File: config.mk
export PLATFORM = ihp-sg13g2
export DESIGN_NAME = ex_muldiv_flat
export DESIGN_NICKNAME = d
export VERILOG_FILES = /design/src/rtl/rv32m_pkg.sv /design/src/rtl/ex_muldiv_if.sv /design/src/rtl/md_iter_core.sv /design/src/rtl/ex_muldiv.sv /design/src/flat_wrapper.sv
export SDC_FILE = /design/constraint.sdc
export NUM_CORES = 1
export LEC_CHECK = 0
export CELL_PAD_IN_SITES_DETAIL_PLACEMENT = 2
export CELL_PAD_IN_SITES_GLOBAL_PLACEMENT = 2
export CORE_MARGIN = 20
export CORE_UTILIZATION = 44
export CTS_BUF_LIST = sg13g2_buf_16
export DETAILED_ROUTE_END_ITERATION = 8
export DONT_BUFFER_PORTS = 1
export GPL_ROUTABILITY_DRIVEN = 1
export PLACE_DENSITY_LB_ADDON = 0.1
export SLEW_MARGIN = 40
export SYNTH_ARGS = -nofsm -noshare
export SYNTH_HDL_FRONTEND = slang
export SYNTH_SLANG_ARGS = --single-unit
File: constraint.sdc
create_clock -name clk -period 4.7 [get_ports clk]
set_input_delay 0.705 -clock clk [delete_from_list [all_inputs] [get_ports clk]]
set_output_delay 0.705 -clock clk [all_outputs]
set_load 0.02 [all_outputs]
File: src/rtl/rv32m_pkg.sv
// Shared RV32M definitions: funct3 codes, unit state and constants.
package rv32m_pkg;

    localparam int XLEN_D = 32;
    localparam int ITER_D = 32;

    localparam logic [2:0] F3_MUL    = 3'b000;
    localparam logic [2:0] F3_MULH   = 3'b001;
    localparam logic [2:0] F3_MULHSU = 3'b010;
    localparam logic [2:0] F3_MULHU  = 3'b011;
    localparam logic [2:0] F3_DIV    = 3'b100;
    localparam logic [2:0] F3_DIVU   = 3'b101;
    localparam logic [2:0] F3_REM    = 3'b110;
    localparam logic [2:0] F3_REMU   = 3'b111;

    localparam logic [31:0] INT_MIN  = 32'h8000_0000;
    localparam logic [31:0] ALL_ONES = 32'hFFFF_FFFF;

    typedef enum logic [1:0] {
        IDLE = 2'd0,
        BUSY = 2'd1,
        DONE = 2'd2
    } md_state_e;

endpackage

File: src/rtl/ex_muldiv_if.sv
// EX-stage handshake between the pipeline (master) and the M unit (slave).
interface ex_muldiv_if
    import rv32m_pkg::*;
#(
    parameter int XLEN = XLEN_D
);
    logic            ex_valid;
    logic            ex_kill;
    logic [2:0]      ex_funct3;
    logic [XLEN-1:0] ex_rs1;
    logic [XLEN-1:0] ex_rs2;
    logic            md_stall;
    logic            md_done;
    logic [XLEN-1:0] md_result;
    logic            md_busy;

    modport master (
        output ex_valid, ex_kill, ex_funct3, ex_rs1, ex_rs2,
        input  md_stall, md_done, md_result, md_busy
    );

    modport slave (
        input  ex_valid, ex_kill, ex_funct3, ex_rs1, ex_rs2,
        output md_stall, md_done, md_result, md_busy
    );
endinterface

File: src/rtl/md_iter_core.sv
// One-bit-per-cycle datapath: shift-add multiply and restoring divide.
module md_iter_core #(
    parameter int XLEN = 32
) (
    input  logic            clk,
    input  logic            rst_n,
    input  logic            load_i,
    input  logic            step_i,
    input  logic            is_div_i,
    input  logic [XLEN-1:0] lo_init_i,
    input  logic [XLEN-1:0] opb_init_i,
    output logic [XLEN-1:0] nxt_hi_o,
    output logic [XLEN-1:0] nxt_lo_o
);
    logic [XLEN:0]   hi_q, hi_d;
    logic [XLEN-1:0] lo_q, lo_d, opb_q;
    logic [XLEN:0]   sum, rem;
    logic [XLEN+1:0] diff;

    // hi/lo hold {product high, multiplier} or {remainder, quotient}
    always_comb begin
        sum  = hi_q + (lo_q[0] ? {1'b0, opb_q} : '0);
        rem  = {hi_q[XLEN-1:0], lo_q[XLEN-1]};
        diff = {1'b0, rem} - {2'b00, opb_q};
        hi_d = {1'b0, sum[XLEN:1]};
        lo_d = {sum[0], lo_q[XLEN-1:1]};
        if (is_div_i) begin
            if (!diff[XLEN+1]) begin
                hi_d = diff[XLEN:0];
                lo_d = {lo_q[XLEN-2:0], 1'b1};
            end else begin
                hi_d = rem;
                lo_d = {lo_q[XLEN-2:0], 1'b0};
            end
        end
    end

    always_ff @(posedge clk or negedge rst_n) begin
        if (!rst_n) begin
            hi_q  <= '0;
            lo_q  <= '0;
            opb_q <= '0;
        end else if (load_i) begin
            hi_q  <= '0;
            lo_q  <= lo_init_i;
            opb_q <= opb_init_i;
        end else if (step_i) begin
            hi_q  <= hi_d;
            lo_q  <= lo_d;
        end
    end

    assign nxt_hi_o = hi_d[XLEN-1:0];
    assign nxt_lo_o = lo_d;
endmodule

File: src/rtl/ex_muldiv.sv
// Iterative RV32M multiply/divide unit; stalls the front end while busy.
module ex_muldiv
    import rv32m_pkg::*;
#(
    parameter int XLEN = XLEN_D,
    parameter int ITER = ITER_D
) (
    input  logic        clk,
    input  logic        rst_n,
    ex_muldiv_if.slave  bus
);
    localparam int CW = $clog2(ITER);
    localparam logic [CW-1:0] LAST = CW'(ITER - 1);

    md_state_e       state_q;
    logic [2:0]      f3_q;
    logic            neg_q;
    logic [CW-1:0]   cnt_q;
    logic [XLEN-1:0] res_q;

    logic [2:0]      f3;
    logic [XLEN-1:0] rs1, rs2, a_mag, b_mag;
    logic            sa, sb, is_div, neg, div0, ovf, special, accept;
    logic [XLEN-1:0] spec_res, fin_res, nxt_hi, nxt_lo, quo, rmd;
    logic [2*XLEN-1:0] prod;

    always_comb begin
        f3     = bus.ex_funct3;
        rs1    = bus.ex_rs1;
        rs2    = bus.ex_rs2;
        is_div = f3[2];
        sa     = (f3 == F3_MULH) || (f3 == F3_MULHSU) ||
                 (f3 == F3_DIV)  || (f3 == F3_REM);
        sb     = (f3 == F3_MULH) || (f3 == F3_DIV) || (f3 == F3_REM);
        a_mag  = (sa && rs1[XLEN-1]) ? -rs1 : rs1;
        b_mag  = (sb && rs2[XLEN-1]) ? -rs2 : rs2;
        // remainder follows the dividend, quotient the xor of signs
        if (is_div)
            neg = f3[1] ? (sa & rs1[XLEN-1])
                        : (sa & (rs1[XLEN-1] ^ rs2[XLEN-1]));
        else
            neg = (sa & rs1[XLEN-1]) ^ (sb & rs2[XLEN-1]);
        div0     = is_div && (rs2 == '0);
        ovf      = ((f3 == F3_DIV) || (f3 == F3_REM)) &&
                   (rs1 == INT_MIN) && (rs2 == ALL_ONES);
        special  = div0 || ovf;
        spec_res = div0 ? (f3[1] ? rs1 : ALL_ONES)
                        : (f3[1] ? '0 : INT_MIN);
        accept   = (state_q == IDLE) && bus.ex_valid && !bus.ex_kill;
    end

    md_iter_core #(.XLEN(XLEN)) u_core (
        .clk        (clk),
        .rst_n      (rst_n),
        .load_i     (accept && !special),
        .step_i     ((state_q == BUSY) && !bus.ex_kill),
        .is_div_i   (f3_q[2]),
        .lo_init_i  (is_div ? a_mag : b_mag),
        .opb_init_i (is_div ? b_mag : a_mag),
        .nxt_hi_o   (nxt_hi),
        .nxt_lo_o   (nxt_lo)
    );

    always_comb begin
        prod = {nxt_hi, nxt_lo};
        if (neg_q) prod = -prod;
        quo = neg_q ? -nxt_lo : nxt_lo;
        rmd = neg_q ? -nxt_hi : nxt_hi;
        if (f3_q[2])
            fin_res = f3_q[1] ? rmd : quo;
        else if (f3_q == F3_MUL)
            fin_res = prod[XLEN-1:0];
        else
            fin_res = prod[2*XLEN-1:XLEN];
    end

    always_ff @(posedge clk or negedge rst_n) begin
        if (!rst_n) begin
            state_q <= IDLE;
            f3_q    <= '0;
            neg_q   <= 1'b0;
            cnt_q   <= '0;
            res_q   <= '0;
        end else if (bus.ex_kill) begin
            state_q <= IDLE;
            cnt_q   <= '0;
        end else begin
            unique case (state_q)
                IDLE: if (bus.ex_valid) begin
                    f3_q  <= f3;
                    neg_q <= neg;
                    cnt_q <= '0;
                    if (special) begin
                        res_q   <= spec_res;
                        state_q <= DONE;
                    end else begin
                        state_q <= BUSY;
                    end
                end
                BUSY: begin
                    cnt_q <= cnt_q + 1'b1;
                    if (cnt_q == LAST) begin
                        res_q   <= fin_res;
                        state_q <= DONE;
                    end
                end
                DONE:    state_q <= IDLE;
                default: state_q <= IDLE;
            endcase
        end
    end

    assign bus.md_stall  = accept || ((state_q == BUSY) && !bus.ex_kill);
    assign bus.md_done   = (state_q == DONE) && !bus.ex_kill;
    assign bus.md_busy   = (state_q == BUSY);
    assign bus.md_result = res_q;
endmodule

File: src/flat_wrapper.sv
// flat-port wrapper written by rule: the top's interface ports become plain ports
module ex_muldiv_flat import rv32m_pkg::*;
#(
    parameter int XLEN = XLEN_D,
    parameter int ITER = ITER_D
)
  (clk, rst_n, bus_ex_valid, bus_ex_kill, bus_ex_funct3, bus_ex_rs1, bus_ex_rs2, bus_md_stall, bus_md_done, bus_md_result, bus_md_busy);
  ex_muldiv_if #(.XLEN(XLEN)) bus_i ();
  input  logic clk;
  input  logic rst_n;
  input wire logic [$bits(bus_i.ex_valid)-1:0] bus_ex_valid;
  input wire logic [$bits(bus_i.ex_kill)-1:0] bus_ex_kill;
  input wire logic [$bits(bus_i.ex_funct3)-1:0] bus_ex_funct3;
  input wire logic [$bits(bus_i.ex_rs1)-1:0] bus_ex_rs1;
  input wire logic [$bits(bus_i.ex_rs2)-1:0] bus_ex_rs2;
  output wire logic [$bits(bus_i.md_stall)-1:0] bus_md_stall;
  output wire logic [$bits(bus_i.md_done)-1:0] bus_md_done;
  output wire logic [$bits(bus_i.md_result)-1:0] bus_md_result;
  output wire logic [$bits(bus_i.md_busy)-1:0] bus_md_busy;
  assign bus_i.ex_valid = bus_ex_valid;
  assign bus_i.ex_kill = bus_ex_kill;
  assign bus_i.ex_funct3 = bus_ex_funct3;
  assign bus_i.ex_rs1 = bus_ex_rs1;
  assign bus_i.ex_rs2 = bus_ex_rs2;
  assign bus_md_stall = bus_i.md_stall;
  assign bus_md_done = bus_i.md_done;
  assign bus_md_result = bus_i.md_result;
  assign bus_md_busy = bus_i.md_busy;
  ex_muldiv #(.XLEN(XLEN), .ITER(ITER)) u_core (.clk(clk), .rst_n(rst_n), .bus(bus_i));
endmodule
Yosys cells after proc, flatten, opt, wreduce, memory -nomap -nowiden
Index checks and enable logic that the tools add are counted.
{ "word_totals": {"register_bits": 140, "latchBits": 0, "mem_bits_rw": 0, "romBits": 0, "in_bits": 71, "word_cells": 102, "mem_count": 0} }
{ "classes": {"n_addsub": 8, "n_mul": 0, "div": 0, "n_lt_le_gt_ge": 0, "eq_ne": 14, "shift": 0, "n_mux": 36, "bitwise": 6, "n_reduce_logical": 30} }
{ "op_table": {"columns": ["op", "n"], "rows": [
  ["$mux W32", 19],
  ["$mux W33", 4],
  ["$neg A32 Y32", 4],
  ["$eq A32 B32 Y1 const B", 2],
  ["$mux W64", 1],
  ["$neg A64 Y64", 1],
  ["$pmux W32 S2", 1],
  ["$sub A33 B32 Y34", 1],
  ["$add A33 B33 Y33", 1],
  ["$logic_not A32 Y1", 1],
  ["$logic_and A1 B1 Y1", 10],
  ["$mux W5", 2],
  ["$pmux W5 S2", 1],
  ["$logic_or A1 B1 Y1", 8],
  ["$mux W2", 4],
  ["$eq A3 B3 Y1 const B", 2],
  ["$add A5 B1 Y5 const B", 1],
  ["$eq A5 B5 Y1 const B", 1],
  ["$reduce_and A5 Y1", 1],
  ["$ne A2 B1 Y1 const B", 2],
  ["$pmux W2 S2", 1],
  ["$reduce_and A2 Y1", 2],
  ["$reduce_bool A2 Y1", 2],
  ["$and A1 B1 Y1", 3],
  ["other kinds (15)", 19]
]} }

Longest topological paths before layout
Gate-level depths: netlist of the first run.
{ "logic_depth": {"depth_word": 9, "mapped_depth": 27, "ltp_nobuf": 16} }

By module
A second synthesis of the first run with hierarchy kept.
{ "unflattened": {"hier_cells": 2488, "hier_area_um2": 30122.9} }
{ "modules_own_cells": {"columns": ["module", "n_inst", "cells_each", "area_per_inst_um2", "seq_area_each_um2"], "rows": [
  ["md_iter_core", 1, 1393, 17183.3, 4751.9],
  ["ex_muldiv", 1, 1095, 12939.7, 2106.5]
]} }

Least setup slack after synthesis of the first run
Ideal clock, no wire load.
{ "synth_timing": {"kind": "input -> register", "startpoint": "input bus_ex_rs2[1]", "endpoint": "register u_core.res_q[31] (netlist: u_core.bus.md_result[31])", "arrival_time_ps": 3139, "required_ps": 4565, "setup_slack_ps": 1426, "path_stages": 23, "path_cell_list": "buf_4 -> or4_1 -> buf_2 -> nor4_2 -> nand3b_1 -> nor4_2 -> and3_1 -> nor2b_1 -> nand3b_1 -> buf_2 -> nor3_2 -> nand3b_1 -> buf_2 -> nor4_1 -> buf_2 -> nor3_2 -> nand2b_1 -> buf_4 -> nor2_2 -> buf_8 -> o21ai_1 -> nor4_1 -> a221oi_1"} }
{ "synth_via": {"elab_chain_cells": 6} }
{ "synth_lines": {"columns": ["element", "line_no", "rtl"], "rows": [
  ["start, declared", "flat_wrapper.sv:15", "input wire logic [$bits(bus_i.ex_rs2)-1:0] bus_ex_rs2;"],
  ["$logic_not A32 Y1", "ex_muldiv.sv:43", "div0 = is_div && (rs2 == '0);"],
  ["$logic_and A1 B1 Y1", "ex_muldiv.sv:43", null],
  ["$mux W32", "ex_muldiv.sv:47", "spec_res = div0 ? (f3[1] ? rs1 : ALL_ONES)"],
  ["$mux W32", "ex_muldiv.sv:93", "if (special) begin"],
  ["$mux W32", "ex_muldiv.sv:89", "IDLE: if (bus.ex_valid) begin"],
  ["$pmux W32 S2", "ex_muldiv.sv:88", "unique case (state_q)"],
  ["end signal, assigned", "ex_muldiv.sv:94", "res_q <= spec_res;"],
  ["end signal, assigned", "ex_muldiv.sv:103", "res_q <= fin_res;"],
  ["end, declared", "ex_muldiv.sv:19", "logic [XLEN-1:0] res_q;"]
]} }
Parallel ways exist; a longest one is shown, timed or not. The select of a mux whose other input is x is not followed.
A chain may end at the register's enable or synchronous reset.

Final worst setup path of the first run
{ "layout_timing": {"startpoint": "input bus_ex_rs1[1]", "endpoint": "register u_core.res_q[26] (netlist: u_core.bus.md_result[26])"} }
{ "layout_via": {"elab_chain_cells": 6} }
{ "layout_lines": {"columns": ["element", "line_no", "rtl"], "rows": [
  ["start, declared", "flat_wrapper.sv:14", "input wire logic [$bits(bus_i.ex_rs1)-1:0] bus_ex_rs1;"],
  ["$eq A32 B32 Y1", "ex_muldiv.sv:45", "(rs1 == INT_MIN) && (rs2 == ALL_ONES);"],
  ["$logic_and A1 B1 Y1", "ex_muldiv.sv:44", "ovf = ((f3 == F3_DIV) || (f3 == F3_REM)) &&"],
  ["$logic_and A1 B1 Y1", "ex_muldiv.sv:45", null],
  ["$logic_or A1 B1 Y1", "ex_muldiv.sv:46", "special = div0 || ovf;"],
  ["$ne A2 B1 Y1 (no source line)", null, null],
  ["$reduce_and A5 Y1 (no source line)", null, null]
]} }
No other way between the ends.

==> results of run 1 <==
## worst register-to-register path, stage delays in order (launching register included)
cell and delay (ns):
dfrbpq_1 0.23, buf_1 0.19, nand2b_1 0.18, and2_1 0.14, a221oi_1 0.15, o21ai_1 0.13, a21oi_1 0.37, nor2_1 0.32
buf_2 0.18, a221oi_1 0.16, nand3b_1 0.18, nor2b_2 0.18, nand3b_1 0.36, or2_1 0.21, o21ai_1 0.14, nand2_1 0.10
xnor2_1 0.12, a221oi_1 0.43, nor2_1 0.12
## cells in the mapped netlist, types with 11 or more instances
cell / instances / area (sq um)
a221oi_1: 65 / 943.5
and3_1: 22 / 279.4
buf_8: 13 / 306.6
inv_1: 97 / 528.0
and2_1: 73 / 662.3
a21oi_1: 196 / 1778
buf_1: 246 / 1785
mux2_1: 72 / 1306
nor4_1: 30 / 326.6
dfrbpq_1: 140 / 6858
or2_1: 39 / 353.8
nor3_1: 97 / 880.0
buf_4: 38 / 551.6
nand2b_1: 64 / 580.6
or4_1: 11 / 159.7
o21ai_1: 370 / 3357
nor2b_1: 51 / 462.7
a22oi_1: 52 / 564.1
buf_2: 91 / 825.6
or3_1: 20 / 254.0
nor2_1: 226 / 1640
nand2_1: 298 / 2163
nand3_1: 125 / 1134
nand3b_1: 26 / 330.2
xor2_1: 53 / 769.3
a21o_1: 56 / 711.2
and4_1: 13 / 188.7
nand4_1: 47 / 511.7
xnor2_1: 145 / 2105
## final timing paths
check	from	to	slack (ns)	cells past startpoint
min in group asynchronous	rst_n	u_core.bus.md_result[2]	0.52	0
max in group asynchronous	rst_n	u_core.u_core.hi_q[9]	4.02	0
setup / recovery	bus_ex_rs1[1]	u_core.bus.md_result[26]	0.47	18
hold reg to reg	u_core.f3_q[1]	u_core.f3_q[1]	0.30	2
setup reg to reg	u_core.u_core.hi_q[26]	u_core.bus.md_result[22]	0.66	18
hold / removal	u_core.f3_q[1]	u_core.f3_q[1]	0.30	2
## registers in the layout, summed over array words and instances, names as in the netlist
name and flops:
u_core.bus.md_result 32, u_core.u_core.opb_q 32, u_core.cnt_q 5, u_core.neg_q 1
u_core.u_core.hi_q 33, u_core.f3_q 3, u_core.u_core.lo_q 32, u_core.state_q 2
## routing by layer
| metal | up-vias | wire, microns | GRT usage (%) |
|---|---|---|---|
| Metal3 | 636 | 49340 | 22.76 |
| Metal4 | 12 | 5537 | 0.6041 |
| Metal1 | 9481 | - | - |
| Metal2 | 9888 | 54300 | 35.28 |
| Metal5 | - | 129 | 0 |
## power groups by stage
stage | clock network, W | logic (W) | registers (W)
after global routing | 0.00217 | 0.00546 | 0.00259
after detailed placement | 0 | 0.00488 | 0.00255
after CTS | 0.00210 | 0.00494 | 0.00255
final | 0.00210 | 0.00502 | 0.00255
after floorplan | 0 | 0.00392 | 0.00229
after global placement | 0 | 0.00471 | 0.00254
## cell type report
| class | count | area (sq um) |
|---|---|---|
| fill | 5095 | 39800 |
| multi-input combinational | 2177 | 21890 |
| sequential | 140 | 6858 |
| clock buffer | 49 | 2223 |
| timing repair buffer | 245 | 1800 |
| inverter | 98 | 535.2 |
| clock inverter | 12 | 65.32 |
## through the flow
step	total power (W)	hold slack (ns)	util, %	setup WS, ns
2_1_floorplan	0.006205	0.2696	-	1.426
3_3_place_gp	0.007246	0.2762	42.48	0.3674
3_5_place_dp	0.007426	0.2857	42.48	0.2546
4_1_cts	0.009587	0.2914	45.61	0.6093
5_1_grt	0.01022	0.3238	45.61	0.2319
6_report	0.009678	0.2960	45.61	0.4679
## kinds of logic after synthesis
logic type             share of synthesized area, %
flip-flops                                    20.94
XOR/XNOR                                      8.775
AND/OR/NAND/NOR                               31.53
multiplexers                                  3.989
buffers and inverters                         12.23
AO/OA/AOI/OAI                                 22.54
==> metrics, run 1 <==
Max Fclk=0.2363 GHz; gpl congestion=0.5717; via count=about 20k; crit path kind=input port to flip-flop; cell mode on critical path=buf_1; root buf cell=buf_16; RSZ-0062 raised after global routing=false; Core Region=between 70,000 and 80,000 sq um; Reg clk slew, reported paths=0.02 ns; Total Routing Usage GR=roughly 14%; initial DRC count=~1.5k; Setup Total Neg Slack=0 ns; switching part of the total=44.14%; Placed Area=31,080 sq um; ant diodes=0; Final ANT Viol Nets=0; # Taps=0; syn avg cell area=11.69 sq um; Finished Layout Cells=2,721; Die X=roughly 310 microns; Tightest Pin Transition=0.6270 ns; nets@finish=roughly 2.8k; PortBufs=0; TritonCTS clock tree=built; Leak Pwr=2573 nW; skew final=roughly 0.0086 ns; max_cap viols=0; Clk pwr share=21.7%; Post-CTS Hold Fix Bufs=0; vias in the first global route=20.38k; largest net degree at the start of global routing=141; ratio of cells with drive above 1 in the final layout=3.124%; num rows=71; Tcrit/Tclk final=90.04%; Worst Path Arrival=4.40 ns; deepest clock path buffer count=3; Hold Crit Class=flip-flop to flip-flop; Syn Inst Count=around 2.8k; register area share after synthesis=between 20% and 30%; failing checks=max-fanout violations; Worst Path Required=between 4 and 5 ns; Synth warnings=1; drt via density=7.356; post-CTS setup repair buffer count=0; cells along the critical path=or4_1 -> nor4_2 -> nand4_1 -> nor3_2 -> nand3b_1 -> nor4_1 -> nor2b_2 -> nand3_1 -> nor4_1 -> and4_1 -> nor3_2 -> nand2b_1 -> buf_1 -> buf_1 -> buf_1 -> nor2_2 -> o21ai_1 -> o21ai_1; WL final=109,300 microns; Largest stage delay, worst path=just under 0.3 ns; register share of total power=26.3%; Critical Path Start Type=input port; placed insts=between 2k and 3k; final setup violation count=0; cell family with most CP delay=simple AND/OR/NAND/NOR gates; Die H=312.8 microns; cell area after synthesis=32,750 sq um; Final Hold Viols=0; FF+latch count, synth=140; relative slew slack=74.99%; Power Dens Cells=290.0 nW/um^2; Cell variety after synth=37; design area=roughly 33,000 sq um; first-pass GRT wire length=160,400 microns; slowest CP cell=nand4_1; Initial Util=between 40% and 50%; syn nets=2,874; Slew Viols, Final=0; Switch Pwr=0.004272 W; status=finished, violations left; internal power=~0.0054 W; Logic pwr share=51.9%; Inserted Clock Buffers=49; # H-tree levels=5; Post-route DRC=0; I/O pin cnt=106; Total Die Area=97,870 sq um; DR WL/cell=between 40 and 50 microns; largest fanout on the critical path=8; Setup crit end kind=flip-flop; Area growth syn-to-layout=1.889%; HPWL after detailed placement=89,330 microns; most common cell after layout, fill and taps aside=o21ai_1; CP bufs+invs=3; grt ovf=0; initial antenna violation count=0; max-fanout violation count=1; Tmin final=4.232 ns; Clock Sinks=140; Max VDD drop=0.004853 V; later-pin clock latency in the skew report=0.30 ns; First-pass DRT Iterations=5; commonest cells after routing, fill and taps aside=370 x o21ai_1, 298 x nand2_1, 236 x buf_1, 226 x nor2_1, 196 x a21oi_1; post-cts repair resize count=0; Primary FF master, synth=dfrbpq_1
Power figures use the tool's default switching activity.
==> run 2: changes to the inputs <==
Settings changed: RECOVER_POWER set to 100.
==> run 2 against run 1 <==
Against the previous run:
- the flow still finishes with violations (max-fanout violations)
- non-clock buffer count unchanged
- clock power is essentially flat
- sequential share of layout area hardly changed
- sequential cell count is the same
- utilization is 0.052 points lower
- critical path type unchanged
- critical endpoint unchanged
- largest power group unchanged
- highest routed layer unchanged
==> metrics, run 2 (synthesized netlist as in run 1, its figures left out) <==
status=finished, violations left (unchanged); failing checks=max-fanout violations (unchanged); Die H=312.8 microns (unchanged); Multi-input gate area=21,860 sq um (was 21,890 sq um); post-CTS setup repair buffer count=0 (unchanged); max_cap viols=0 (unchanged); Clock Sinks=140 (unchanged); initial DRC count=1,473 (was 1,479); most common cell after layout, fill and taps aside=o21ai_1 (unchanged); ant diodes=0 (unchanged); drt via density=7.377 (was 7.356); I/O pin cnt=106 (unchanged); Worst Path Required=4.87 ns (about the same); largest fanout on the critical path=8 (unchanged); Die X=312.8 microns (unchanged); via count=20.07k (was 20.02k); Total Routing Usage GR=14.33% (unchanged); Area growth syn-to-layout=1.773% (was 1.889%); TritonCTS clock tree=built (unchanged); max reg flops=33 (unchanged); Final Hold Viols=0 (unchanged); Metal2 WL=54,170 microns (was 54,300 microns); cells along the critical path=or4_1 -> nor4_2 -> nand4_1 -> nor3_2 -> nand3b_1 -> nor4_1 -> nor2b_1 -> nand3_1 -> nor4_1 -> and4_1 -> nor3_1 -> nand2b_1 -> buf_1 -> buf_1 -> buf_1 -> nor2_2 -> o21ai_1 -> o21ai_1 (was or4_1 -> nor4_2 -> nand4_1 -> nor3_2 -> nand3b_1 -> nor4_1 -> nor2b_2 -> nand3_1 -> nor4_1 -> and4_1 -> nor3_2 -> nand2b_1 -> buf_1 -> buf_1 -> buf_1 -> nor2_2 -> o21ai_1 -> o21ai_1); root buf cell=buf_16 (unchanged); initial antenna violation count=0 (unchanged); Worst Path Arrival=4.46 ns (was 4.40 ns); Leak Pwr=2574 nW (was 2573 nW); slowest CP cell=nand4_1 (unchanged); Setup Total Neg Slack=0 ns (unchanged); hold endpoint=u_core.f3_q[1] (unchanged); commonest cells after routing, fill and taps aside=370 x o21ai_1, 298 x nand2_1, 239 x buf_1, 229 x nor2_1, 197 x a21oi_1 (was 370 x o21ai_1, 298 x nand2_1, 236 x buf_1, 226 x nor2_1, 196 x a21oi_1); hold-critical path depth=2 (unchanged); PortBufs=0 (unchanged); cell family with most CP delay=simple AND/OR/NAND/NOR gates (unchanged); Core Region=73,170 sq um (unchanged); Tcrit/Tclk final=91.25% (was 90.04%); num rows=71 (unchanged); Initial Util=44.76% (unchanged); cell mode on critical path=buf_1 (unchanged); Tmin final=4.289 ns (was 4.232 ns); Setup crit end kind=flip-flop (unchanged); FF-to-FF End=u_core.bus.md_result[21] (was u_core.bus.md_result[22]); Reg area=6858 sq um (unchanged); deepest clock path buffer count=3 (unchanged); WL final=109,300 microns (about the same); # H-tree levels=5 (unchanged); First-pass DRT Iterations=5 (unchanged); fillers=5,101 (was 5,095); Reg clk slew, reported paths=0.02 ns (about the same); Max VDD drop=0.004992 V (was 0.004853 V); Tightest Pin Transition=0.6148 ns (was 0.6270 ns); Hold Crit Class=flip-flop to flip-flop (unchanged); DR WL Metal3=49,340 microns (about the same); post-cts repair resize count=0 (unchanged); Slew Viols, Final=0 (unchanged); later-pin clock latency in the skew report=0.30 ns (about the same); most flop-heavy register=u_core.u_core.hi_q (unchanged); final setup violation count=0 (unchanged); R2R setup slack=0.51 ns (was 0.66 ns); fin util=45.56% (was 45.61%); Post-route DRC=0 (unchanged); Final ANT Viol Nets=0 (unchanged); nets@finish=2,782 (unchanged); gpl congestion=0.5717 (unchanged); R2R depth=19 (was 18); first-pass GRT wire length=160,400 microns (unchanged); hold_sp=u_core.f3_q[1] (unchanged); # Taps=0 (unchanged); largest net degree at the start of global routing=141 (unchanged); Largest stage delay, worst path=0.30 ns (was 0.29 ns); Total Die Area=97,870 sq um (unchanged); DR WL/cell=40.19 microns (was 40.17 microns); Power Dens Cells=290.2 nW/um^2 (was 290.0 nW/um^2); Metal4 WL=5736 microns (was 5537 microns); Max Fclk=0.2332 GHz (was 0.2363 GHz); Critical Path Start Type=input port (unchanged); Inserted Clock Buffers=49 (unchanged); Post-CTS Hold Fix Bufs=0 (unchanged); skew final=0.009963 ns (was 0.008599 ns); max-fanout violation count=1 (unchanged); vias in the first global route=20.38k (unchanged); RR Startpoint=u_core.u_core.opb_q[0] (was u_core.u_core.hi_q[26]); HPWL after detailed placement=89,330 microns (unchanged); CP bufs+invs=3 (unchanged); RSZ-0062 raised after global routing=false (unchanged); crit path kind=input port to flip-flop (unchanged); relative slew slack=75.48% (was 74.99%); grt ovf=0 (unchanged); ratio of cells with drive above 1 in the final layout=2.756% (was 3.124%)
-- run 2: cell count changes in the layout (fill, tap and decap cells not counted) --
cell      change
nor2_1        +3
nor3_2        -1
nand2b_1      +1
buf_2         -3
nor2b_1       +1
nor2b_2       -1
nand2b_2      -1
nor2_2        -3
a21oi_1       +1
buf_1         +3
a21oi_2       -1
nor3_1        +1
-- run 2: layer usage --
metal	GRT usage, %	part of all wire [%]
Metal5	0	0.087
Metal4	0.6041	5.2
Metal3	22.76	45
Metal2	35.28	50
-- run 2: worst register-to-register path: stages (launching register included) --
cell	delay (ns)
dfrbpq_1	0.22
buf_1	0.16
nand2b_1	0.15
a221oi_1	0.27
nor3_1	0.17
o21ai_1	0.35
a21o_1	0.26
a21o_1	0.21
buf_1	0.23
nand2_1	0.17
a21o_1	0.16
a221oi_1	0.25
nand4_1	0.21
buf_1	0.18
nor3_2	0.23
nand3_1	0.22
a21oi_1	0.16
xor2_1	0.17
a21oi_1	0.13
a221oi_1	0.16
-- run 2: how the worst max path moves through the flow --
| stage | from | endpoint | slack [ns] | cells after the start |
|---|---|---|---|---|
| global route | bus_ex_rs1[1] | u_core.bus.md_result[26] | 0.18 | 18 |
| global placement | bus_ex_rs1[1] | u_core.bus.md_result[26] | 0.37 | 18 |
| finish | bus_ex_rs1[1] | u_core.bus.md_result[26] | 0.41 | 18 |
| CTS | bus_ex_rs1[1] | u_core.bus.md_result[26] | 0.61 | 18 |
| floorplan | bus_ex_rs2[1] | u_core.bus.md_result[31] | 1.43 | 23 |
| detailed placement | bus_ex_rs1[1] | u_core.bus.md_result[26] | 0.25 | 18 |
-- run 2: metrics by stage --
step	hold WS (ns)	setup slack, ns	cell area (sq um)	std cells	total power [W]
after floorplan	0.2696	1.426	32750	2803	0.006205
after global placement	0.2762	0.3674	31080	2660	0.007246
after detailed placement	0.2857	0.2546	31080	2660	0.007426
after CTS	0.2914	0.6093	33370	2721	0.009587
after global routing	0.3238	0.1789	33330	2721	0.01022
final	0.2967	0.4113	33330	2721	0.009673
-- run 2: report_power, final --
part	total [W]	switching (W)	internal, W
logic	0.00502	0.00328	0.00174
clock network	0.00211	0.000588	0.00152
registers	0.00255	0.000400	0.00215
-- run 2: cell type report --
class	instances	area share (%)
Inverter	98	1.606
Timing Repair Buffer	245	5.383
Clock inverter	12	0.1960
Clock buffer	49	6.668
Sequential cell	140	20.57
Multi-Input combinational cell	2177	65.57
==> run 3: changes to the inputs <==
Settings changed: ABC_AREA set to 1, CORE_UTILIZATION 44 to 43.
==> run 3 against run 2 <==
Against the previous run:
- the flow still finishes with violations (max-fanout violations)
- sequential power fell by 7%
- cell count fell by 4.1%
- highest routed layer unchanged
- global-route usage fell by 0.15 points
- setup slack got worse by 0.20 ns
- sequential cell count did not move
- design area fell by 9.7%
- non-clock buffer count fell by 22
- critical path type unchanged
- via count fell by 12%
- maximum frequency fell by 4.5%
- sequential share of layout area rose by 2.2 points
- clock power barely moved
==> metrics, run 3 <==
status=finished, violations left (unchanged); failing checks=max-fanout violations (unchanged); Cell variety after synth=37 (unchanged); Clock Sinks=140 (unchanged); Max VDD drop=0.01443 V (was 0.004992 V); TritonCTS clock tree=built (unchanged); initial antenna violation count=0 (unchanged); Hold Crit Class=flip-flop to flip-flop (unchanged); grt ovf=0 (unchanged); Largest stage delay, worst path=0.20 ns (was 0.30 ns); # H-tree levels=5 (unchanged); Syn Inst Count=2,481 (was 2,803); syn nets=2,552 (was 2,874); gpl congestion=0.5492 (was 0.5717); Initial Util=43.84% (was 44.76%); most flop-heavy register=u_core.u_core.hi_q (unchanged); synth cell count leaders=432 x nand2_1, 287 x inv_1, 263 x o21ai_1, 239 x nor2_1, 171 x a21oi_1 (was 370 x o21ai_1, 298 x nand2_1, 246 x buf_1, 226 x nor2_1, 196 x a21oi_1); later-pin clock latency in the skew report=0.30 ns (about the same); max_cap viols=0 (unchanged); switching part of the total=42.30% (was 44.14%); Total Die Area=88,650 sq um (was 97,870 sq um); largest fanout on the critical path=8 (unchanged); Tmin final=4.493 ns (was 4.289 ns); most common cell in the netlist=nand2_1 (was o21ai_1); Final ANT Viol Nets=0 (unchanged); ant diodes=0 (unchanged); Core Region=65,160 sq um (was 73,170 sq um); ratio of cells with drive above 1 in the final layout=12.95% (was 2.756%); nets@finish=2,671 (was 2,782); Setup crit end kind=flip-flop (unchanged); vias in the first global route=17.69k (was 20.38k); HPWL after detailed placement=80,990 microns (was 89,330 microns); crit path kind=input port to flip-flop (unchanged); Total Routing Usage GR=14.18% (was 14.33%); WL final=98,970 microns (was 109,300 microns); register area share after synthesis=24.01% (was 20.94%); first-pass GRT wire length=140,700 microns (was 160,400 microns); Worst Path Arrival=4.67 ns (was 4.46 ns); commonest cells after routing, fill and taps aside=430 x nand2_1, 299 x inv_1, 263 x o21ai_1, 238 x nor2_1, 184 x buf_1 (was 370 x o21ai_1, 298 x nand2_1, 239 x buf_1, 229 x nor2_1, 197 x a21oi_1); Area growth syn-to-layout=5.380% (was 1.773%); Leak Pwr=2269 nW (was 2574 nW); Clk pwr share=25.0% (was 21.8%); DR WL/cell=37.92 microns (was 40.19 microns); most common cell after layout, fill and taps aside=nand2_1 (was o21ai_1); Placed Area=27,320 sq um (was 31,080 sq um); deepest clock path buffer count=3 (unchanged); Primary FF master, synth=dfrbpq_1 (unchanged); Post-route DRC=0 (unchanged); Synth warnings=1 (unchanged); CP bufs+invs=19 (was 3); via count=17.61k (was 20.07k); skew final=0.01300 ns (was 0.009963 ns); FF+latch count, synth=140 (unchanged); fin worst setup slack=0.2069 ns (was 0.4113 ns); largest cells by area after synthesis=dfrbpq_1 24%, nand2_1 11%, o21ai_1 8.4% (was dfrbpq_1 21%, o21ai_1 10%, nand2_1 6.6%); Inserted Clock Buffers=49 (unchanged); Synth area leader=dfrbpq_1 (unchanged); Worst Path Required=4.88 ns (was 4.87 ns); relative slew slack=80.72% (was 75.48%); Place WS=0.01518 ns (was 0.2546 ns); max reg flops=33 (unchanged); Die X=297.7 microns (was 312.8 microns); register share of total power=28.1% (was 26.3%); Critical Path Start Type=input port (unchanged); RSZ-0062 raised after global routing=true (was false); largest net degree at the start of global routing=141 (unchanged); # Taps=0 (unchanged); final setup violation count=0 (unchanged); Switch Pwr=0.003577 W (was 0.004270 W); Post-CTS Hold Fix Bufs=0 (unchanged); Logic pwr share=46.9% (was 51.9%); num rows=67 (was 71); Tightest Pin Transition=0.4833 ns (was 0.6148 ns); cell mode on critical path=nor2_2 (was buf_1); cell area after synthesis=28,560 sq um (was 32,750 sq um); slowest CP cell=a21oi_1 (was nand4_1); drt via density=6.748 (was 7.377); Tcrit/Tclk final=95.60% (was 91.25%); root buf cell=buf_16 (unchanged); max-fanout violation count=1 (unchanged); Max Fclk=0.2226 GHz (was 0.2332 GHz); PortBufs=0 (unchanged); fillers=4,662 (was 5,101); Synth top area share=24.01% (was 20.94%); internal power=0.004877 W (was 0.005401 W); Die H=297.7 microns (was 312.8 microns); Slew Viols, Final=0 (unchanged); I/O pin cnt=106 (unchanged); First-pass DRT Iterations=5 (unchanged); design area=30,100 sq um (was 33,330 sq um); Reg clk slew, reported paths=0.02 ns (about the same); syn avg cell area=11.51 sq um (was 11.69 sq um); initial DRC count=1,404 (was 1,473); Power Dens Cells=280.9 nW/um^2 (was 290.2 nW/um^2); cell family with most CP delay=simple AND/OR/NAND/NOR gates (unchanged); Final Hold Viols=0 (unchanged)
-- run 3: worst min-delay path: stages (launching register included) --
cell	delay [ns]
dfrbpq_1	0.17
nand2_1	0.04
o21ai_1	0.04
-- run 3: per-layer routing --
metal   GRT usage (%)  routed length [microns]
Metal2          36.46                    51070
Metal3          20.54                    40180
Metal4          1.564                     7685
Metal5              0                       35
-- run 3: layout make-up --
cell class                      instances  area, sq um  area share, %
Clock buffer                           49         2223          7.384
Multi-Input combinational cell       1844        17120          56.86
Timing Repair Buffer                  223         1840          6.112
Sequential cell                       140         6858          22.78
Clock inverter                         12        65.32         0.2170
Inverter                              342         1999          6.643
-- run 3: final timing paths --
check / from / end / slack, ns / cells past startpoint
worst max-delay path: bus_ex_rs1[2] / u_core.bus.md_result[29] / 0.21 / 52
worst min-delay path: u_core.f3_q[1] / u_core.f3_q[1] / 0.29 / 2
worst max register to register: u_core.u_core.opb_q[0] / u_core.bus.md_result[19] / 0.23 / 48
worst min register to register: u_core.f3_q[1] / u_core.f3_q[1] / 0.29 / 2
max in group asynchronous: rst_n / u_core.u_core.hi_q[8] / 4.00 / 0
min in group asynchronous: rst_n / u_core.cnt_q[1] / 0.51 / 0
-- run 3: logic make-up after synthesis --
logic type                synth area share [%]
and+or+nand+nor                          35.63
AOI/OAI and AO/OA                        18.04
buffers and inverters                    16.13
DFF                                      24.01
xor gates and xnor gates                 5.997
muxes                                   0.1906
-- run 3: timing repair --
action	4_1_cts	5_1_grt
setup buffers	0	52
setup endpoints to repair	0	61
resized for setup	0	14
endpoints found under the hold margin	0	0
-- run 3: power groups by stage --
| stage | Sequential (W) | Combinational [W] | Clock (W) |
|---|---|---|---|
| after floorplan | 0.00225 | 0.00280 | 0 |
| after global placement | 0.00238 | 0.00350 | 0 |
| after detailed placement | 0.00239 | 0.00363 | 0 |
| after CTS | 0.00238 | 0.00368 | 0.00211 |
| after global routing | 0.00241 | 0.00429 | 0.00218 |
| final | 0.00238 | 0.00396 | 0.00211 |
-- run 3: stage by stage --
step	utilization, %	setup TNS [ns]	cells	total power, W	hold slack (ns)
after floorplan	-	0	2481	0.005055	0.2667
after global placement	41.92	0	2498	0.005883	0.2814
after detailed placement	41.92	0	2498	0.006022	0.2842
after CTS	45.44	0	2559	0.008169	0.2962
after global routing	46.20	-1.784	2610	0.008878	0.3230
final	46.20	0	2610	0.008456	0.2901
